$ cat config.mk
export PLATFORM = ihp-sg13g2
export DESIGN_NAME = idex_hazard_stage
export DESIGN_NICKNAME = d
export VERILOG_FILES = /design/src/rtl/idex_hazard_stage.sv
export SDC_FILE = /design/constraint.sdc
export NUM_CORES = 1
export LEC_CHECK = 0
export ABC_AREA = 1
export BUFFER_PORTS_ARGS = -buffer_cell sg13g2_buf_2
export CORE_MARGIN = 20
export CORE_UTILIZATION = 45
export DETAILED_ROUTE_END_ITERATION = 6
export PLACE_DENSITY = 0.73
export REMOVE_ABC_BUFFERS = 1
export SYNTH_ARGS = -nofsm -noshare
export SYNTH_HDL_FRONTEND = slang
export SYNTH_SLANG_ARGS = --single-unit
$ cat constraint.sdc
create_clock -name clk -period 4.3 [get_ports clk]
set_input_delay 0.215 -clock clk [delete_from_list [all_inputs] [get_ports clk]]
set_output_delay 0.215 -clock clk [all_outputs]
set_load 0.05 [all_outputs]
$ cat src/rtl/idex_hazard_stage.sv
// ID/EX pipeline register with a one-bubble load-use interlock, honouring the
// global mem_stall freeze and branch flush; counts inserted bubbles (saturating).
module idex_hazard_stage #(
   parameter int DATA_W = 16,
   parameter int REG_W  = 3,
   parameter int OP_W   = 4,
   parameter int CNT_W  = 16
) (
   input  logic              clk,
   input  logic              rst_n,
   input  logic              id_valid,
   input  logic [OP_W-1:0]   id_opcode,
   input  logic [REG_W-1:0]  id_src1,
   input  logic [REG_W-1:0]  id_src2,
   input  logic [REG_W-1:0]  id_dest,
   input  logic              id_ld_dest,
   input  logic              id_bit5,
   input  logic              id_bit11,
   input  logic [DATA_W-1:0] id_sr1,
   input  logic [DATA_W-1:0] id_sr2,
   input  logic [DATA_W-1:0] id_pc,
   input  logic              mem_stall,
   input  logic              flush,
   output logic              idex_valid,
   output logic [OP_W-1:0]   idex_opcode,
   output logic [REG_W-1:0]  idex_src1,
   output logic [REG_W-1:0]  idex_src2,
   output logic [REG_W-1:0]  idex_dest,
   output logic              idex_ld_dest,
   output logic              idex_bit5,
   output logic              idex_bit11,
   output logic [DATA_W-1:0] idex_sr1,
   output logic [DATA_W-1:0] idex_sr2,
   output logic [DATA_W-1:0] idex_pc,
   output logic              ifid_hold,
   output logic              bubble,
   output logic [CNT_W-1:0]  stall_count,
   output logic              state_dbg
);

   typedef enum logic {S_RUN = 1'b0, S_BUBBLE = 1'b1} state_t;

   typedef struct packed {
      logic              valid;
      logic [OP_W-1:0]   opcode;
      logic [REG_W-1:0]  src1;
      logic [REG_W-1:0]  src2;
      logic [REG_W-1:0]  dest;
      logic              ld_dest;
      logic              bit5;
      logic              bit11;
      logic [DATA_W-1:0] sr1;
      logic [DATA_W-1:0] sr2;
      logic [DATA_W-1:0] pc;
   } stage_t;

   localparam logic [OP_W-1:0] OP_ADD = OP_W'(1);
   localparam logic [OP_W-1:0] OP_LDB = OP_W'(2);
   localparam logic [OP_W-1:0] OP_STB = OP_W'(3);
   localparam logic [OP_W-1:0] OP_JSR = OP_W'(4);
   localparam logic [OP_W-1:0] OP_AND = OP_W'(5);
   localparam logic [OP_W-1:0] OP_LDR = OP_W'(6);
   localparam logic [OP_W-1:0] OP_STR = OP_W'(7);
   localparam logic [OP_W-1:0] OP_NOT = OP_W'(9);
   localparam logic [OP_W-1:0] OP_LDI = OP_W'(10);
   localparam logic [OP_W-1:0] OP_STI = OP_W'(11);
   localparam logic [OP_W-1:0] OP_JMP = OP_W'(12);
   localparam logic [OP_W-1:0] OP_SHF = OP_W'(13);

   state_t           state_q, state_d;
   stage_t           stage_q, stage_d;
   logic             bubble_q, bubble_d;
   logic [CNT_W-1:0] cnt_q, cnt_d;
   logic             uses1, uses2, ex_is_load, hazard, hold_c;

   always_comb begin
      uses1 = 1'b0;
      uses2 = 1'b0;
      case (id_opcode)
         OP_ADD, OP_AND: begin
            uses1 = 1'b1;
            uses2 = ~id_bit5;
         end
         OP_STB, OP_STI, OP_STR: begin
            uses1 = 1'b1;
            uses2 = 1'b1;
         end
         OP_JMP, OP_LDB, OP_LDI, OP_LDR, OP_NOT, OP_SHF: uses1 = 1'b1;
         OP_JSR: uses1 = ~id_bit11;
         default: ;
      endcase
   end

   assign ex_is_load = stage_q.valid & stage_q.ld_dest &
                       ((stage_q.opcode == OP_LDB) | (stage_q.opcode == OP_LDI) |
                        (stage_q.opcode == OP_LDR));
   assign hazard = ex_is_load & id_valid &
                   ((uses1 & (id_src1 == stage_q.dest)) | (uses2 & (id_src2 == stage_q.dest)));

   // Priority: mem_stall freezes everything, flush squashes, then interlock, then advance.
   always_comb begin
      state_d  = state_q;
      stage_d  = stage_q;
      bubble_d = bubble_q;
      cnt_d    = cnt_q;
      hold_c   = 1'b0;
      if (mem_stall) begin
         hold_c = 1'b1;
      end else if (flush) begin
         stage_d  = '0;
         bubble_d = 1'b0;
         state_d  = S_RUN;
      end else if ((state_q == S_RUN) && hazard) begin
         stage_d  = '0;
         bubble_d = 1'b1;
         state_d  = S_BUBBLE;
         hold_c   = 1'b1;
         if (cnt_q != {CNT_W{1'b1}}) cnt_d = cnt_q + CNT_W'(1);
      end else begin
         stage_d.valid   = id_valid;
         stage_d.opcode  = id_opcode;
         stage_d.src1    = id_src1;
         stage_d.src2    = id_src2;
         stage_d.dest    = id_dest;
         stage_d.ld_dest = id_ld_dest;
         stage_d.bit5    = id_bit5;
         stage_d.bit11   = id_bit11;
         stage_d.sr1     = id_sr1;
         stage_d.sr2     = id_sr2;
         stage_d.pc      = id_pc;
         bubble_d        = 1'b0;
         state_d         = S_RUN;
      end
   end

   always_ff @(posedge clk or negedge rst_n) begin
      if (!rst_n) begin
         state_q  <= S_RUN;
         stage_q  <= '0;
         bubble_q <= 1'b0;
         cnt_q    <= '0;
      end else begin
         state_q  <= state_d;
         stage_q  <= stage_d;
         bubble_q <= bubble_d;
         cnt_q    <= cnt_d;
      end
   end

   // Hold is forced low while reset is asserted so every output reads zero.
   assign ifid_hold    = rst_n & hold_c;
   assign idex_valid   = stage_q.valid;
   assign idex_opcode  = stage_q.opcode;
   assign idex_src1    = stage_q.src1;
   assign idex_src2    = stage_q.src2;
   assign idex_dest    = stage_q.dest;
   assign idex_ld_dest = stage_q.ld_dest;
   assign idex_bit5    = stage_q.bit5;
   assign idex_bit11   = stage_q.bit11;
   assign idex_sr1     = stage_q.sr1;
   assign idex_sr2     = stage_q.sr2;
   assign idex_pc      = stage_q.pc;
   assign bubble       = bubble_q;
   assign stall_count  = cnt_q;
   assign state_dbg    = state_q;

endmodule
==> impl_metrics.toml, run 1 <==
[layout]
layout_commonest_cell = "buf_2"
fin_area_um2 = 8637
final_nets = 675
antenna_cells = 0
drive_above_1_share_pct = 28.48
layout_common_cells = "buf_2, nand2_1, inv_1, dfrbpq_1, o21ai_1"
syn_to_final_growth_pct = 28.68

[place]
gp_congestion = 0.5949
io_buffers = 152
dpl_cell_area_um2 = 8168
place_hpwl_mm = 12.51

[synth]
netlist_instances = 420
ys_seq_elements = 82
seq_area_frac_synth_pct = 59.85
syn_avg_cell_area_um2 = 15.98
yosys_warnings = 1
synth_area_um2 = 6711
ys_dominant_reg_cell = "dfrbpq_1"
ys_types = 24

[min_path]
worstHoldPathType = "input port to flop"

[setup_path]
cp_max_fo = 8
r2r_cells = 12
cp-start-kind = "flop"
setup.worst_path.end = "stall_count[8]"
arrival_ns = 2.21
critPathKind = "flop to flop"
crit-reg2reg-capture = "stall_count[8]"
rrSetupSlack_ns = 2.30
required_ns = 4.51
worstSetupStartpoint = "stall_count[0]"
reg2reg_from = "stall_count[0]"
end_kind = "flop"

[timing]
slew_violations = 0
min_period_ns = 2.002
fmax_ghz = 0.4995
setup_tns_ns = 0
rsz0062_at_grt = "no"
worst_pin_slew_ns = 0.2599
finalHoldViolCount = 0
fin_skew_ns = 0.003481
slew_headroom_pct = 89.63
drv_fanout = 1
setup_viol = 0
fin_crit_sh_pct = 46.55

[cts]
numCtsBuffers = 17
htree_levels = 4
cts_hold_buf = 0
cts_resized = 0
postCtsSetupBuffers = 0
cts-root-buf = "buf_4"
cts.clk_slew.worst_paths_ns = 0.04
clock_path_buffers = 2
cts.sinks = 82
clock_latency_ns = 0.33
cts_tree = "built"

[detailed_routing]
drtPass1Iterations = 4
wl_per_cell_um = 24.37
finalWirelength_mm = 15.06
vias_per_cell = 5.118
num_vias = 3163
drc = 0
antenna_left = 0
drtIter0Drc = 162

[status]
outcome = "finished with violations"
failed_checks = "max-fanout violations"

[grt]
grt-ovfl-total = 0
grt_pass1_vias = 3437
antenna_found_initial = 0
grt_use_total_pct = 7.887
grt_start_max_net_pins = 17
grt_pass1_wl_mm = 22.89

[run]
maxCapViolations = 0

[floorplanning]
tap_cells = 0
rows = 31
die_h_um = 162.1
core_area_um2 = 14290
pin_count = 153
die_area_um2 = 26280
fp.dieW_um = 162.1
initial_core_util_pct = 46.98

[pwr]
ir_worst_vdd_uv = 6834
power_mw = 1.789
power_density_nw_per_um2 = 207.2
power.static_leakage_nw = 395.3
[stage by stage]
stage / setup slack [ns] / utilization (%) / hold WS (ns) / cells
final: 2.298 / 60.45 / 0.05396 / 618
after global routing: 2.066 / 60.45 / 0.02610 / 618
after CTS: 2.305 / 60.45 / 0.04065 / 618
after detailed placement: 2.322 / 57.18 / 0.2814 / 587
after global placement: 2.366 / 57.18 / 0.2768 / 587
after floorplan: 2.252 / - / 0.3106 / 400
[cells in the mapped netlist, types with 3 or more instances]
cell type / count / area (um2)
o21ai_1: 69 / 626.0
nand2_2: 4 / 43.55
a21oi_1: 4 / 36.29
dfrbpq_1: 82 / 4017
xor2_1: 3 / 43.55
xnor2_1: 9 / 130.6
nand3_1: 21 / 190.5
nand4_1: 3 / 32.66
inv_1: 77 / 419.1
nor2b_1: 7 / 63.50
buf_1: 17 / 123.4
nand2_1: 102 / 740.3
nor2_1: 8 / 58.06
nor3_2: 3 / 48.99
[cells by family after synthesis]
group	share of synthesized area, %
AND/OR/NAND/NOR	18.63
buffers and inverters	8.867
XOR/XNOR	2.595
flip-flops	59.85
AO/OA/AOI/OAI	10.06
[how the worst min path moves through the flow]
| stage | startpoint | end | slack (ns) | cells after the start |
|---|---|---|---|---|
| after floorplan | rst_n | bubble | 0.31 | 0 |
| after global placement | idex_pc[7] | idex_pc[7] | 0.28 | 2 |
| after detailed placement | idex_pc[5] | idex_pc[5] | 0.28 | 2 |
| after CTS | id_pc[7] | idex_pc[7] | 0.04 | 3 |
| after global routing | id_sr1[12] | idex_sr1[12] | 0.03 | 3 |
| final | id_pc[7] | idex_pc[7] | 0.05 | 3 |
[worst max-delay path, stage by stage (launching register included)]
cell and delay [ns]:
dfrbpq_1 0.24, nand2_2 0.09, nor3_2 0.16, nand4_1 0.24, nor3_2 0.16, nand3_1 0.19, nor3_2 0.15, nand3_1 0.17
buf_1 0.18, buf_1 0.17, nand2_1 0.06, nand2_1 0.05, nand2_1 0.03
[report_power, final]
part / switching [mW] / internal [mW]
registers: 0.0184 / 1.08
logic: 0.137 / 0.0597
clock network: 0.200 / 0.290
[registers in the layout (all words and copies together), names as in the netlist]
signal and count:
idex_opcode 4, idex_valid 1, idex_sr2 16, idex_src1 3, bubble 1, idex_src2 3
idex_ld_dest 1, idex_sr1 16, idex_pc 16, idex_dest 3, idex_bit11 1, stall_count 16
idex_bit5 1
[metal layers]
layer | vias up | global-route usage, % | wire (um)
Metal1 | 1745 | - | -
Metal5 | - | 0 | 0
Metal4 | 0 | 0.03490 | 112
Metal3 | 34 | 13.72 | 7236
Metal2 | 1384 | 18.29 | 7709
[area by class of cell]
class	instances	area (um2)
clock inverters	14	76.20
inverters	77	419.1
fillers	802	5650
flip-flops and latches	82	4017
multi-input cells	241	2099
clock buffers	17	391.9
repair buffers	187	1633
Note: power is estimated with default switching activity, not from simulation.
==> run 2, diff against run 1 <==
Clock period 4.3 ns to 2.05 ns, I/O delays scaled along.
==> run 2 against run 1 <==
The run still ends with max-fanout violations unresolved. Global-route usage grew 1.1 points. Sequential share of layout area shrank 6.1 points. Wire length grew 16%. First-iteration DRC count shrank 1.2%. Largest cell class unchanged.
==> impl_metrics.toml, run 2 (same netlist as run 1, synthesis figures left out) <==
[cts]
clock_path_buffers = 2
cts-root-buf = "buf_4"
htree_levels = 4
cts.clk_slew.worst_paths_ns = 0.03
numCtsBuffers = 17
cts.sinks = 82
clock_latency_ns = 0.34
cts_resized = 0
cts_tree = "built"

[timing]
finalHoldViolCount = 0
slew_violations = 0
slew_headroom_pct = 87.20
fmax_ghz = 0.5058
setup_slack_ns = 0.07295
drv_fanout = 1
worst_pin_slew_ns = 0.3210
setup_viol = 0
fin_skew_ns = 0.007802
min_period_ns = 1.977
whs_ns = 0.06559
fin_crit_sh_pct = 96.44

[min_path]
hold-path-endpoint = "stall_count[14]"
worstHoldPathType = "input port to flop"
hp-start = "flush"
hold_depth = 4

[setup_path]
cp-start-kind = "flop"
end_kind = "flop"
r2r_cells = 20
rrSetupSlack_ns = 0.07
crit-reg2reg-capture = "stall_count[7]"
reg2reg_from = "stall_count[0]"
critPathKind = "flop to flop"
arrival_ns = 2.19
cp_max_fo = 5
required_ns = 2.27

[detailed_routing]
vias_per_cell = 5.264
antenna_left = 0
finalWirelength_mm = 17.46
drtIter0Drc = 160
drtPass1Iterations = 4
wl_per_cell_um = 24.63
num_vias = 3732
drc = 0

[grt]
grt_pass1_wl_mm = 26.14
grt-ovfl-total = 0
grt_use_total_pct = 8.982
top_usage_layer = "Metal2"
grt_pass1_vias = 3781
grt_use_metal2_pct = 23.11
grt_start_max_net_pins = 17
grt.metal3_usage_pct = 13.71
use_metal4_pct = 0.2792
antenna_found_initial = 0

[layout]
layout_commonest_cell = "buf_2"
fillCellCount = 661
drive_above_1_share_pct = 25.25
antenna_cells = 0
utilization_pct = 69.49
syn_to_final_growth_pct = 47.93
final_nets = 766
layout_common_cells = "buf_2, nand2_1, inv_1, dfrbpq_1"
fin_area_um2 = 9928

[place]
place_ws_ns = 0.1697
gp_congestion = 0.5845
io_buffers = 152
dpl_cell_area_um2 = 8216
place_hpwl_mm = 12.37

[floorplanning]
fp.dieW_um = 162.1
die_area_um2 = 26280
tap_cells = 0
die_h_um = 162.1
initial_core_util_pct = 46.98
core_area_um2 = 14290
rows = 31
pin_count = 153

[status]
failed_checks = "max-fanout violations"
outcome = "finished with violations"

[pwr]
power.static_leakage_nw = 353.8
power_mw = 3.853
power_density_nw_per_um2 = 388.1
ir_worst_vdd_uv = 5763

[run]
maxCapViolations = 0
-- run 2: changes by cell type in the layout (fill, tap and decap cells not counted), sizes merged --
cell / delta
buf: +22
dlygate4sd3: +69
-- run 2: area by class of cell --
cell class / instances / area [um2] / area share (%)
clock buffer: 17 / 391.9 / 3.947
clock inverter: 14 / 76.20 / 0.7675
inverter: 77 / 419.1 / 4.221
multi-input combinational: 241 / 2099 / 21.14
sequential: 82 / 4017 / 40.46
timing repair buffer: 278 / 2925 / 29.46
-- run 2: stage by stage --
| step | cells | setup TNS [ns] |
|---|---|---|
| after floorplan | 400 | 0 |
| after global placement | 593 | 0 |
| after detailed placement | 593 | 0 |
| after CTS | 692 | 0 |
| after global routing | 709 | -0.1052 |
| final | 709 | 0 |
-- run 2: what timing repair did --
item,in CTS,in global routing
hold buffers,68,1
endpoints found under the hold margin,65,3
setup buffers,0,16
setup endpoints to repair,0,6
-- run 2: worst max-delay path: stages, from the launching register on --
cell,delay [ns]
dfrbpq_1,0.23
nand2_2,0.10
nor3_2,0.17
nand4_1,0.16
buf_2,0.12
buf_1,0.07
buf_1,0.07
buf_1,0.06
buf_1,0.06
buf_1,0.07
buf_1,0.06
buf_1,0.06
buf_1,0.06
buf_1,0.06
buf_1,0.06
buf_1,0.07
buf_1,0.06
buf_1,0.07
xnor2_1,0.07
nand3_1,0.11
nand2_1,0.06
-- run 2: worst max-delay path by stage --
stage	from	endpoint	slack, ns	cells past startpoint
floorplan	stall_count[0]	stall_count[4]	0.002	10
global placement	stall_count[0]	stall_count[8]	0.24	12
detailed placement	stall_count[0]	stall_count[8]	0.17	12
CTS	stall_count[0]	stall_count[8]	0.15	12
global route	stall_count[0]	stall_count[7]	-0.08	20
finish	stall_count[0]	stall_count[7]	0.07	20
-- run 2: routing by layer --
layer | vias to the layer above | routed length (um)
Metal5 | - | 0
Metal4 | 0 | 709
Metal3 | 124 | 7552
Metal2 | 1682 | 9198
Metal1 | 1926 | -
-- run 2: where the power goes --
part	total (mW)	switching [mW]	internal, mW
logic	0.507	0.308	0.199
registers	2.31	0.0390	2.27
clock network	1.03	0.424	0.609
total	3.85	0.771	3.08
==> run 3, diff against run 2 <==
Settings changed: CAP_MARGIN from default to 0.
Clock period 2.05 ns to 2.1 ns, I/O delays scaled along.
==> run 3 against run 2 <==
Largest power group unchanged. Critical path depth fell by 8. Clock power barely moved. Critical path type unchanged. The flow still finishes with violations (max-fanout violations). Power fell by 2.4%. Setup slack improved by 0.16 ns. Flip-flop and latch count did not move. Worst hold slack got worse by 0.0087 ns. Die area did not move. Register-to-register slack improved by 0.16 ns. Fmax rose by 6.0%. Final cell count fell by 2.4%.
==> impl_metrics.toml, run 3 (same netlist as run 1, synthesis figures left out) <==
[detailed_routing]
drtIter0Drc = 209
drc = 0
wl_per_cell_um = 24.96
drtPass1Iterations = 4
wl_metal4_um = 522
num_vias = 3638
finalWirelength_mm = 17.27
vias_per_cell = 5.257
wl_metal3_mm = 7.413
wl_metal2_mm = 9.334
antenna_left = 0

[place]
place_hpwl_mm = 12.50
dpl_cell_area_um2 = 8207
gp_congestion = 0.5837
io_buffers = 152

[floorplanning]
initial_core_util_pct = 46.98
tap_cells = 0
die_h_um = 162.1
die_area_um2 = 26280
rows = 31
core_area_um2 = 14290
fp.dieW_um = 162.1
pin_count = 153

[setup_path]
cp_max_fo = 8
required_ns = 2.31
crit_chain = "nand2_2 -> nor3_2 -> nand4_1 -> nor3_2 -> nand3_1 -> nor3_2 -> nand3_1 -> buf_1 -> buf_1 -> nand2_1 -> nand2_1 -> nand2_1"
cp_num_buf_inv = 2
critPathKind = "flop to flop"
crit-reg2reg-capture = "stall_count[8]"
critPathMaxStageDelay_ns = 0.24
end_kind = "flop"
cp-start-kind = "flop"
cp_slowest_cell = "dfrbpq_1"
arrival_ns = 2.08
r2r_cells = 12
reg2reg_from = "stall_count[0]"
rrSetupSlack_ns = 0.24
path_delay_family = "simple AND/OR/NAND/NOR gates"

[grt]
grt-ovfl-total = 0
grt_use_total_pct = 9.051
grt_start_max_net_pins = 17
antenna_found_initial = 0
grt_pass1_wl_mm = 26.42
grt_pass1_vias = 3818

[min_path]
worstHoldPathType = "input port to flop"
hold_depth = 4
hold-path-endpoint = "stall_count[14]"
hp-start = "flush"

[layout]
final_nets = 749
layout_commonest_cell = "buf_2"
layout_common_cells = "buf_2, nand2_1, inv_1, dfrbpq_1, o21ai_1"
regArea_um2 = 4017
drive_above_1_share_pct = 25.58
fillCellCount = 655
fin_area_um2 = 9774
multi_input_area_um2 = 2099
antenna_cells = 0
syn_to_final_growth_pct = 45.63
utilization_pct = 68.42

[timing]
slew_violations = 0
fin_crit_sh_pct = 88.78
rsz0062_at_grt = "no"
finalHoldViolCount = 0
setup_viol = 0
setup_tns_ns = 0
slew_headroom_pct = 88.40
worst_pin_slew_ns = 0.2909
fin_skew_ns = 0.003599
drv_fanout = 1
fmax_ghz = 0.5364
min_period_ns = 1.864

[run]
maxCapViolations = 0

[cts]
numCtsBuffers = 17
clock_latency_ns = 0.33
clock_path_buffers = 2
htree_levels = 4
cts_tree = "built"
cts_resized = 0
cts-root-buf = "buf_4"
cts.clk_slew.worst_paths_ns = 0.03
cts.sinks = 82

[pwr]
power_density_nw_per_um2 = 384.6
power.static_leakage_nw = 363.2
ir_worst_vdd_uv = 5544

[status]
failed_checks = "max-fanout violations"
outcome = "finished with violations"
## run 3: repair_timing
action	4_1_cts	5_1_grt
setup buffers	0	3
hold buffers	66	0
endpoints found under the setup margin	0	7
hold endpoints to repair	67	0
## run 3: how the worst max path moves through the flow
| stage | start | end | slack [ns] | depth (start not counted) |
|---|---|---|---|---|
| after floorplan | stall_count[0] | stall_count[4] | 0.05 | 10 |
| after global placement | stall_count[0] | stall_count[8] | 0.28 | 12 |
| after detailed placement | stall_count[0] | stall_count[8] | 0.13 | 12 |
| after CTS | stall_count[0] | stall_count[8] | 0.12 | 12 |
| after global routing | stall_count[0] | stall_count[8] | 0.04 | 12 |
| final | stall_count[0] | stall_count[8] | 0.24 | 12 |
## run 3: report_power, final
group	total [mW]	switching (mW)	internal (mW)
sequential	2.26	0.0378	2.22
combinational	0.490	0.301	0.189
clock	1.01	0.418	0.594
total	3.76	0.756	3.00
## run 3: worst min-delay path: cells and delay by family
kind | cells | cell delay (ns)
and+or+nand+nor | 3 | 0.15
buffers and inverters | 1 | 0.07
## run 3: layer usage
layer	share of wire, %	vias up	GRT usage (%)
Metal3	43	85	13.52
Metal1	-	1891	-
Metal5	0	-	0
Metal4	3.0	0	0.2269
Metal2	54	1662	23.72
## run 3: layout make-up
class	count	area share [%]
inverter	77	4.288
sequential	82	41.10
multi-input combinational	241	21.48
clock inverter	14	0.7797
timing repair buffer	261	28.35
clock buffer	17	4.010
## run 3: per-stage QoR
step	std cells	setup WS [ns]	hold slack (ns)	total power [mW]
2_1_floorplan	400	0.05244	0.2006	2.493
3_3_place_gp	592	0.2814	0.2785	2.679
3_5_place_dp	592	0.1339	0.2816	2.687
4_1_cts	689	0.1172	0.04569	3.771
5_1_grt	692	0.03750	0.03804	3.874
6_report	692	0.2356	0.05688	3.759
